### config.mk
export PLATFORM = ihp-sg13g2
export DESIGN_NAME = sram_arbiter
export DESIGN_NICKNAME = d
export VERILOG_FILES = /design/src/rtl/sram_arbiter_pkg.sv /design/src/rtl/sram_arbiter.sv
export SDC_FILE = /design/constraint.sdc
export NUM_CORES = 1
export LEC_CHECK = 0
export ABC_AREA = 1
export BUFFER_PORTS_ARGS = -buffer_cell sg13g2_buf_2
export CAP_MARGIN = 20
export CORE_AREA = 18 18 168 171
export CTS_BUF_LIST = sg13g2_buf_4 sg13g2_buf_8
export DETAILED_ROUTE_END_ITERATION = 8
export DIE_AREA = 0 0 186 189
export PLACE_DENSITY = 0.76
export SYNTH_ARGS = -nofsm -noshare
export SYNTH_HDL_FRONTEND = slang
export SYNTH_SLANG_ARGS = --single-unit
### constraint.sdc
create_clock -name clk -period 1.1 [get_ports clk]
set_input_delay 0.22 -clock clk [delete_from_list [all_inputs] [get_ports clk]]
set_output_delay 0.22 -clock clk [all_outputs]
set_load 0.02 [all_outputs]
### src/rtl/sram_arbiter_pkg.sv
// Shared encodings for the SRAM arbiter: FSM states, access owner, default address width.
package sram_arbiter_pkg;

  localparam logic [1:0] IDLE   = 2'd0;
  localparam logic [1:0] ACCESS = 2'd1;
  localparam logic [1:0] DONE   = 2'd2;

  localparam logic OWN_IF  = 1'b0;
  localparam logic OWN_MEM = 1'b1;

  localparam int SRAM_ADDR_W = 20;

  // Counter must hold 0..n-1 and never collapse to zero width.
  function automatic int cnt_width(input int n);
    return (n > 2) ? $clog2(n) : 1;
  endfunction

endpackage

### src/rtl/sram_arbiter.sv
// Single-port SRAM arbiter: MEM-priority grant, fixed-length SRAM access,
// registered read data with a one-cycle ready pulse per port.
module sram_arbiter
  import sram_arbiter_pkg::*;
#(
  parameter int WAIT_CYCLES = 2,
  parameter int ADDR_W      = SRAM_ADDR_W
) (
  input  logic              clk,
  input  logic              rst,
  input  logic              if_req,
  input  logic [31:0]       if_addr,
  output logic [31:0]       if_rdata,
  output logic              if_ready,
  input  logic              mem_req,
  input  logic              mem_we,
  input  logic [3:0]        mem_be,
  input  logic [31:0]       mem_addr,
  input  logic [31:0]       mem_wdata,
  output logic [31:0]       mem_rdata,
  output logic              mem_ready,
  output logic              stall_req,
  output logic [ADDR_W-1:0] sram_addr,
  output logic [31:0]       sram_dq_o,
  output logic              sram_dq_oe,
  input  logic [31:0]       sram_dq_i,
  output logic              sram_ce_n,
  output logic              sram_oe_n,
  output logic              sram_we_n,
  output logic [3:0]        sram_be_n
);

  localparam int CNT_W = cnt_width(WAIT_CYCLES);
  localparam logic [CNT_W-1:0] CNT_LAST = CNT_W'(WAIT_CYCLES - 1);

  logic [1:0]        r_state;
  logic [CNT_W-1:0]  r_cnt;
  logic              r_owner;
  logic              r_we;
  logic [3:0]        r_be;
  logic [ADDR_W-1:0] r_addr;
  logic [31:0]       r_wdata;
  logic [31:0]       r_if_rdata;
  logic [31:0]       r_mem_rdata;
  logic              r_if_ready;
  logic              r_mem_ready;

  logic w_access;
  logic w_last;
  logic w_unused;

  assign w_access = (r_state == ACCESS);
  assign w_last   = (r_cnt == CNT_LAST);
  assign w_unused = ^{if_addr[31:ADDR_W+2], if_addr[1:0], mem_addr[31:ADDR_W+2], mem_addr[1:0]};

  always_ff @(posedge clk or negedge rst) begin
    if (!rst) begin
      r_state     <= IDLE;
      r_cnt       <= '0;
      r_owner     <= OWN_IF;
      r_we        <= 1'b0;
      r_be        <= 4'h0;
      r_addr      <= '0;
      r_wdata     <= '0;
      r_if_rdata  <= '0;
      r_mem_rdata <= '0;
      r_if_ready  <= 1'b0;
      r_mem_ready <= 1'b0;
    end else begin
      r_if_ready  <= 1'b0;
      r_mem_ready <= 1'b0;
      case (r_state)
        IDLE: begin
          // MEM wins ties: it belongs to the older instruction in the pipe.
          if (mem_req) begin
            r_owner <= OWN_MEM;
            r_addr  <= mem_addr[ADDR_W+1:2];
            r_we    <= mem_we;
            r_be    <= mem_be;
            r_wdata <= mem_wdata;
            r_cnt   <= '0;
            r_state <= ACCESS;
          end else if (if_req) begin
            r_owner <= OWN_IF;
            r_addr  <= if_addr[ADDR_W+1:2];
            r_we    <= 1'b0;
            r_be    <= 4'hF;
            r_cnt   <= '0;
            r_state <= ACCESS;
          end
        end
        ACCESS: begin
          if (w_last) begin
            if (!r_we) begin
              if (r_owner == OWN_MEM) r_mem_rdata <= sram_dq_i;
              else                    r_if_rdata  <= sram_dq_i;
            end
            r_mem_ready <= (r_owner == OWN_MEM);
            r_if_ready  <= (r_owner == OWN_IF);
            r_state     <= DONE;
          end else begin
            r_cnt <= r_cnt + 1'b1;
          end
        end
        DONE:    r_state <= IDLE;
        default: r_state <= IDLE;
      endcase
    end
  end

  // Write strobe releases one cycle early so data is held past the we_n rising edge.
  assign sram_ce_n  = ~w_access;
  assign sram_oe_n  = ~(w_access & ~r_we);
  assign sram_we_n  = ~(w_access & r_we & ~w_last);
  assign sram_be_n  = w_access ? (r_we ? ~r_be : 4'h0) : 4'hF;
  assign sram_dq_oe = w_access & r_we;
  assign sram_addr  = r_addr;
  assign sram_dq_o  = r_wdata;

  assign if_rdata  = r_if_rdata;
  assign if_ready  = r_if_ready;
  assign mem_rdata = r_mem_rdata;
  assign mem_ready = r_mem_ready;
  assign stall_req = (if_req & ~r_if_ready) | (mem_req & ~r_mem_ready);

endmodule
==> results.json, run 1 <==
{
  "cap_violations": 0,
  "outcome": "complete, but fails checks",
  "violations": "max-fanout violations, negative setup slack",
  "grt_pass1_wl_mm": 35.7,
  "initial_core_util_pct": 43.8,
  "cts_made_buffers": 49,
  "crit_type": "flip-flop to output port",
  "syn_area_mm2": 0.00993,
  "io_buffer_count": 239,
  "ant_nets": 0,
  "cts_tree": "done",
  "grt_usage_pct": 8.96,
  "path_clk_slew_ns": 0.03,
  "worstSetupStartpointType": "flip-flop",
  "cts_hold_buf": 0,
  "first_global_vias": 5072,
  "syn_to_final_growth_pct": 40.4,
  "insertion_delay_ns": 0.30,
  "crit_path_max_fanout": 6,
  "drt_wl_total_mm": 23.9,
  "well_tap_count": 0,
  "synth.distinct_cells": 17,
  "rsz0062_at_grt": "yes",
  "yosys_warnings": 1,
  "root_buffer": "buf_8",
  "dieArea_mm2": 0.0352,
  "synth_cells": 580,
  "antenna_found_initial": 0,
  "initialDrtViolationCount": 223,
  "crit_path_max_incr_delay_ns": 0.20,
  "placed_cells": 877,
  "fin_crit_ns": 1.16,
  "drive_gt1_share_pct": 37.3,
  "final_nets": 1071,
  "netlist.area_leader.share_pct": 62.7,
  "placementRows": 40,
  "worstPathArrival_ns": 0.94,
  "core_mm2": 0.0226,
  "first_pass_iters": 4,
  "die_w_um": 186,
  "clock_path_buffers": 3,
  "crit_path_end_kind": "output port",
  "finClkSkew_ns": 0.00681,
  "h-tree-depth": 5,
  "fin_ws_ns": -0.0628,
  "synth.area.top_cells": "dfrbpq_1 63%, nand2_1 12%, nand3_1 6.0%",
  "fmax_mhz": 860,
  "fin_crit_sh_pct": 106,
  "holdCritPathClass": "primary input to flip-flop",
  "finalWeightedCongestion": 0.604,
  "cts.sinks": 127,
  "hpwl_mm": 19.0,
  "detail_route.wl_per_cell_um": 25.7,
  "crit_slowest_cell": "dfrbpq_2",
  "avgSynthCellArea_um2": 17.1,
  "worst_pin_slew_ns": 0.211,
  "grt_max_degree": 17,
  "hold_viol": 0,
  "ys_seq_elements": 127,
  "vias": 4910,
  "design.portCount": 264,
  "whs_ns": 0.0945,
  "required_ns": 0.88,
  "setup_viol": 8,
  "crit_chain": "inv_4 > nor2_2 > buf_8 > o21ai_1 > buf_2",
  "drv_slew": 0,
  "drv_fanout": 1,
  "p_leak_nw": 658,
  "ys_seq_area_share_pct": 62.7,
  "max_slew_margin_pct": 91.6,
  "fin_cells": 933,
  "post-route-drc-count": 0,
  "synth_top_area_cell": "dfrbpq_1",
  "grt_overflow": 0,
  "synth_fp_nets": 717,
  "avgViaCountPerCell": 5.26,
  "antenna_cells": 0,
  "ir_worst_vdd_uv": 55100,
  "die-height_um": 189,
  "power.density_mw_per_mm2": 1520
}
-- cell usage after synthesis --
library cell,instances
a21o_1,1
a21oi_1,20
buf_1,14
buf_2,10
buf_4,13
buf_8,3
dfrbpq_1,127
inv_1,40
inv_2,1
nand2_1,165
nand2b_1,21
nand3_1,66
nand4_1,2
nor2_1,31
nor2_2,2
nor2b_1,2
o21ai_1,62
-- report_power, final --
part / internal, mW / switching (mW) / total [mW]
clock: 3.25 / 1.55 / 4.80
sequential: 9.29 / 0.708 / 10.0
combinational: 2.65 / 3.77 / 6.42
-- per-stage QoR --
stage               utilization (%)  setup WS, ns  power (mW)  TNS (ns)  area [um2]
global route                   61.6        -0.130        22.3    -0.881       13900
finish                         61.6       -0.0628        21.2    -0.320       13900
global placement               55.7        0.0531        16.1         0       12600
detailed placement             55.7       -0.0530        16.2    -0.200       12600
floorplan                         -        0.0279        13.3         0        9930
CTS                            61.0       -0.0522        21.1    -0.168       13800
-- registers in the layout, summed over array words and instances (netlist names) --
| signal | count |
|---|---|
| if_rdata | 32 |
| if_ready | 1 |
| mem_rdata | 32 |
| mem_ready | 1 |
| r_be | 4 |
| r_cnt | 1 |
| r_owner | 1 |
| r_state | 2 |
| r_we | 1 |
| sram_addr | 20 |
| sram_dq_o | 32 |
-- worst max-delay path: cells and delay by family (launching register included) --
kind,cells,cell delay [ns]
AO/OA/AOI/OAI,1,0.07
flip-flops,1,0.20
AND/OR/NAND/NOR,1,0.11
buffers and inverters,3,0.27
-- cell type report --
class | count | area (um2)
fillers | 1157 | 8710
flip-flops and latches | 127 | 6220
repair buffers | 343 | 3290
multi-input cells | 372 | 3040
clock buffers | 49 | 1160
inverters | 41 | 230
clock inverters | 1 | 5.44
-- final timing paths --
check                              start            end  slack, ns  cells past startpoint
hold reg to reg            sram_dq_o[15]  sram_dq_o[15]       0.28                      2
setup reg to reg              r_state[0]   mem_rdata[8]       0.05                      7
setup / recovery              r_state[0]   sram_be_n[2]      -0.06                      5
min in group asynchronous            rst    if_rdata[8]       0.27                      2
max in group asynchronous            rst  sram_addr[16]       0.55                      3
hold / removal                    mem_we           r_we       0.09                      3
-- metal layers --
metal | vias up | wire [um] | global-route usage, %
Metal4 | 0 | 244 | 0
Metal1 | 2674 | - | -
Metal2 | 2181 | 12000 | 20.4
Metal3 | 55 | 11600 | 15.7
Metal5 | - | 0 | 0
-- logic make-up after synthesis --
family | synth area share (%)
AOI/OAI and AO/OA | 7.62
DFF | 62.7
and+or+nand+nor | 22.9
buffers and inverters | 6.82
-- what timing repair did --
item,4_1_cts,5_1_grt
setup buffers,2,4
hold endpoints to repair,0,0
endpoints found under the setup margin,11,26
resized for setup,7,17
pin swaps,0,4
-- cells in the final DEF (no fill, tap or decap), drive strengths merged --
master  synthesis  final
nand3          66     66
a21oi          20     20
nor2           33     33
nor2b           2      2
nand2b         21     21
inv            41     42
nand2         165    165
o21ai          62     62
dfrbpq        127    127
buf            40    392
a21o            1      1
nand4           2      2
No activity file was read; power rests on OpenSTA's default activity.
==> inputs of run 2 (changes only) <==
Settings changed: ABC_AREA 1 to default, CORE_AREA 18 18 168 171 to 18 18 163 166, DIE_AREA 0 0 186 189 to 0 0 181 184, PLACE_DENSITY 0.76 to 0.77.
==> run 2 against run 1 <==
Compared with the run above: the flow still finishes with violations (max-fanout violations, negative setup slack); count of clock-buffer cells in the layout stayed put; global-route usage is 0.60 points lower; synthesized cell count is 44% lower; final area is 6.0% lower; first-iteration DRC count is 54% lower; clock power is 1% lower; sequential cell count stayed put; core utilization is 1.6 points higher; cell count is 31% lower; worst setup slack better by 0.040 ns; combinational power is 2% higher; die area is 5.3% lower; critical endpoint is now sram_we_n; largest power group unchanged; highest routed layer unchanged.
==> results.json, run 2 <==
{
  "drt_wl_total_mm": 20.9,
  "busiest_layer": "Metal2",
  "insertion_delay_ns": 0.29,
  "synthMuxAreaShare_pct": 26.5,
  "grt_usage_pct": 8.36,
  "grt_max_degree": 17,
  "cts.sinks": 127,
  "synth.distinct_cells": 18,
  "drv_fanout": 1,
  "avgViaCountPerCell": 5.43,
  "clock_path_buffers": 3,
  "power.density_mw_per_mm2": 1640,
  "ir_worst_vdd_uv": 25700,
  "cap_violations": 0,
  "placementRows": 38,
  "avgSynthCellArea_um2": 28.9,
  "cts_hold_buf": 0,
  "setup_viol": 3,
  "netlist.area_leader.share_pct": 66.9,
  "synth_top_area_cell": "dfrbpq_1",
  "outcome": "complete, but fails checks",
  "final_nets": 785,
  "ff2ff_setup_slack_ns": 0.07,
  "synth.most_common_cell": "mux2_1",
  "multiInputGateArea_mm2": 0.00276,
  "worstHoldStart": "mem_be[1]",
  "synth_commonest_cells": "136 x mux2_1, 127 x dfrbpq_1, 13 x inv_1",
  "holdCritPathClass": "primary input to flip-flop",
  "antenna_found_initial": 0,
  "synth_compound_area_share_pct": 1.38,
  "min_to": "r_be[1]",
  "dpl_worst_slack_ns": 0.0354,
  "h-tree-depth": 5,
  "fmax_mhz": 890,
  "drive_gt1_share_pct": 50.7,
  "use_metal4_pct": 0,
  "first_global_vias": 3979,
  "root_buffer": "buf_8",
  "violations": "max-fanout violations, negative setup slack",
  "design.portCount": 264,
  "fin_area_mm2": 0.0131,
  "path_clk_slew_ns": 0.02,
  "power_mw": 21.5,
  "io_buffer_count": 239,
  "seqCellArea_mm2": 0.00622,
  "drv_slew": 0,
  "first_pass_iters": 4,
  "worstPathArrival_ns": 0.90,
  "r2r_start": "r_state[1]",
  "vias": 3512,
  "cts_made_buffers": 49,
  "worstSetupStartpointType": "flip-flop",
  "dieArea_mm2": 0.0333,
  "grt_overflow": 0,
  "synth-xor-area-share_pct": 0,
  "setup_tns_ns": -0.0311,
  "synth_cells": 322,
  "die_w_um": 181,
  "synth-simple-area-share_pct": 1.72,
  "ys_seq_area_share_pct": 66.9,
  "yosys_most_used_dff": "dfrbpq_1",
  "min_path_cells": 3,
  "crit_path_end_kind": "output port",
  "fin_cells": 647,
  "die-height_um": 184,
  "max_slew_margin_pct": 90.7,
  "hpwl_mm": 16.7,
  "well_tap_count": 0,
  "detail_route.wl_per_cell_um": 32.3,
  "fin_crit_ns": 1.12,
  "syn_area_mm2": 0.00930,
  "crit_path_max_fanout": 3,
  "crit_type": "flip-flop to output port",
  "synth.area.top_cells": "dfrbpq_1 67%, mux2_1 27%, buf_8 1.5%",
  "syn_to_final_growth_pct": 40.9,
  "required_ns": 0.88,
  "cts_tree": "done",
  "ys_seq_elements": 127,
  "initialDrtViolationCount": 103,
  "post-route-drc-count": 0,
  "metal3_usage_pct": 13.7,
  "synth_fp_nets": 459,
  "r2r_end": "sram_dq_o[10]",
  "hold_viol": 0,
  "grtUsagemetal2_pct": 20.6,
  "p_leak_nw": 603,
  "mostFrequentLayoutCell": "buf_2",
  "most-common-layout-cells": "250 x buf_2, 136 x mux2_1, 126 x dfrbpq_1",
  "initial_core_util_pct": 44.8,
  "yosys_warnings": 1,
  "core_mm2": 0.0208,
  "placed_cells": 595,
  "synth_comb_area_leader": "multiplexers",
  "placed_area_mm2": 0.0119,
  "finalWeightedCongestion": 0.594,
  "worst_pin_slew_ns": 0.233,
  "r2r_cells": 5,
  "fin_ws_ns": -0.0232,
  "finClkSkew_ns": 0.00545,
  "rsz0062_at_grt": "yes",
  "filler_cell_count": 957,
  "grt_pass1_wl_mm": 30.8,
  "antenna_cells": 0,
  "ant_nets": 0,
  "fin_crit_sh_pct": 102
}
## run 2: changes by cell type in the layout (fill, tap and decap cells not counted), moves of 18 or more
cell	change
a21oi_1	-20
buf_1	-32
buf_2	-18
inv_1	-28
mux2_1	+136
nand2_1	-162
nand2b_1	-18
nand3_1	-65
nor2_1	-26
o21ai_1	-54
## run 2: what timing repair did
item	in CTS	in global routing
setup buffers	0	2
gates resized for setup	5	3
endpoints found under the setup margin	7	70
## run 2: how the worst max path moves through the flow
stage | from | end | slack (ns) | cells after the start
2_1_floorplan | r_state[0] | sram_we_n | 0.04 | 4
3_3_place_gp | r_state[1] | if_rdata[24] | 0.07 | 5
3_5_place_dp | rst | sram_dq_o[29] | 0.04 | 4
4_1_cts | r_state[0] | sram_be_n[0] | -0.0005 | 4
5_1_grt | r_state[0] | sram_we_n | -0.08 | 5
6_report | r_state[0] | sram_we_n | -0.02 | 5
## run 2: final cells by class
type                    count  share of cell area [%]
clock inverters             1                  0.0416
flip-flops and latches    127                    47.5
repair buffers            291                    21.9
clock buffers              49                    8.83
inverters                  13                   0.596
multi-input cells         166                    21.1
## run 2: routing by layer
| metal | vias up | wire length (um) |
|---|---|---|
| Metal1 | 1900 | - |
| Metal2 | 1593 | 11200 |
| Metal3 | 19 | 9610 |
| Metal4 | 0 | 152 |
| Metal5 | - | 0 |
## run 2: kinds of logic after synthesis
| family | count (synthesis) |
|---|---|
| muxes | 136 |
| DFF | 127 |
| buffers and inverters | 29 |
| and+or+nand+nor | 17 |
| AOI/OAI and AO/OA | 13 |
## run 2: report_power, final
part / internal [mW] / switching [mW]
combinational: 3.39 / 3.13
clock: 3.25 / 1.48
sequential: 9.44 / 0.806
## run 2: critical path, cell delays in order, from the launching register on
cell and delay (ns):
dfrbpq_2 0.19, nor2b_2 0.14, inv_2 0.06, nor2_2 0.06, nand2b_1 0.06, buf_2 0.10
## run 2: per-stage QoR
| step | util (%) | hold slack [ns] |
|---|---|---|
| detailed placement | 57.3 | 0.282 |
| floorplan | - | 0.265 |
| CTS | 62.9 | 0.0945 |
| finish | 63.1 | 0.106 |
| global route | 63.1 | 0.0918 |
| global placement | 57.2 | 0.282 |
==> inputs of run 3 (changes only) <==
Clock period 1.1 ns to 1.5 ns, I/O delays scaled along.
==> run 3 against run 2 <==
Compared with the run above: the flow finishes with violations (max-fanout violations); combinational power is 31% lower; critical path type unchanged; largest power group unchanged; hold slack improved by 0.081 ns; sequential power shrank 26%; highest routed layer unchanged.
==> results.json, run 3 (synthesis results as in run 2) <==
{
  "outcome": "complete, but fails checks",
  "violations": "max-fanout violations",
  "cts_tree": "done",
  "initial_core_util_pct": 44.8,
  "setup_viol": 0,
  "mostFrequentLayoutCell": "buf_2",
  "first_pass_iters": 4,
  "grt_usage_pct": 8.46,
  "crit_path_end_kind": "output port",
  "well_tap_count": 0,
  "power_mw": 15.5,
  "die_w_um": 181,
  "fin_ws_ns": 0.139,
  "die-height_um": 184,
  "syn_to_final_growth_pct": 37.3,
  "drive_gt1_share_pct": 47.7,
  "rsz0062_at_grt": "no",
  "first_global_vias": 4020,
  "hpwl_mm": 16.6,
  "vias": 3608,
  "core_mm2": 0.0208,
  "grt_max_degree": 17,
  "max_slew_margin_pct": 85.8,
  "placed_cells": 590,
  "hold_viol": 0,
  "path_clk_slew_ns": 0.02,
  "worstSetupStartpointType": "flip-flop",
  "fin_crit_ns": 1.36,
  "detail_route.wl_per_cell_um": 33.2,
  "drv_slew": 0,
  "placementRows": 38,
  "antenna_found_initial": 0,
  "dieArea_mm2": 0.0333,
  "drt_wl_total_mm": 21.2,
  "ir_worst_vdd_uv": 14000,
  "post-route-drc-count": 0,
  "required_ns": 1.20,
  "crit_path_max_fanout": 6,
  "design.portCount": 264,
  "cap_violations": 0,
  "post-cts-setup-buffers": 0,
  "fmax_mhz": 735,
  "final_nets": 778,
  "power.density_mw_per_mm2": 1220,
  "drv_fanout": 1,
  "holdCritPathClass": "primary input to flip-flop",
  "most-common-layout-cells": "249 x buf_2, 136 x mux2_1, 127 x dfrbpq_1",
  "worst_pin_slew_ns": 0.356,
  "root_buffer": "buf_8",
  "ant_nets": 0,
  "p_leak_nw": 614,
  "dpl_worst_slack_ns": 0.206,
  "initialDrtViolationCount": 105,
  "clock_path_buffers": 3,
  "h-tree-depth": 5,
  "grt_overflow": 0,
  "crit_type": "flip-flop to output port",
  "min_path_cells": 3,
  "setup_tns_ns": 0,
  "cts.sinks": 127,
  "worstPathArrival_ns": 1.06,
  "finalWeightedCongestion": 0.604,
  "grt_pass1_wl_mm": 31.4,
  "cts_made_buffers": 49,
  "avgViaCountPerCell": 5.64,
  "insertion_delay_ns": 0.30,
  "io_buffer_count": 239,
  "antenna_cells": 0,
  "finClkSkew_ns": 0.00660,
  "fin_crit_sh_pct": 90.7,
  "r2r_cells": 5,
  "fin_cells": 640
}
-- run 3: cell count changes in the layout (fill, tap and decap cells not counted), sizes merged --
| cell | delta |
|---|---|
| buf | -7 |
-- run 3: critical path, cell delays in order, from the launching register on --
cell,delay (ns)
dfrbpq_1,0.20
nor2b_2,0.18
inv_1,0.10
nor2_1,0.10
nand2b_1,0.08
buf_2,0.11
-- run 3: where the power goes --
group | internal [mW] | switching, mW
registers | 6.92 | 0.600
clock network | 2.38 | 1.10
logic | 2.26 | 2.26
total | 11.6 | 3.96
-- run 3: timing repair --
item / 4_1_cts / 5_1_grt
hold buffers: 0 / 0
setup endpoints to repair: 0 / 2
resized for setup: 0 / 1
-- run 3: metal layers --
metal	track usage, %	up-vias	wire (um)	share of wire (%)
Metal1	-	1881	-	-
Metal2	20.4	1709	11100	52
Metal3	14.2	18	10000	47
Metal4	0	0	118	0.56
Metal5	0	-	0	0
-- run 3: cell type report --
cell class | count | area [um2]
clock buffers | 49 | 1160
clock inverters | 1 | 5.44
fillers | 980 | 7990
inverters | 13 | 70.8
multi-input cells | 166 | 2760
flip-flops and latches | 127 | 6220
repair buffers | 284 | 2550
-- run 3: path summary, 6_finish.rpt --
| kind | start | end | slack [ns] |
|---|---|---|---|
| setup / recovery | r_state[0] | sram_we_n | 0.14 |
| hold / removal | mem_be[2] | r_be[2] | 0.19 |
| setup reg to reg | r_state[1] | mem_rdata[24] | 0.24 |
| hold reg to reg | r_be[3] | r_be[3] | 0.29 |
| max in group asynchronous | rst | sram_addr[3] | 0.74 |
| min in group asynchronous | rst | mem_rdata[20] | 0.38 |
-- run 3: per-stage QoR --
stage	cell area [um2]	hold slack, ns	utilization (%)
final	12800	0.187	61.5
after global routing	12800	0.166	61.5
after CTS	12800	0.172	61.5
after detailed placement	11600	0.283	55.9
after global placement	11600	0.281	55.9
after floorplan	9300	0.265	-
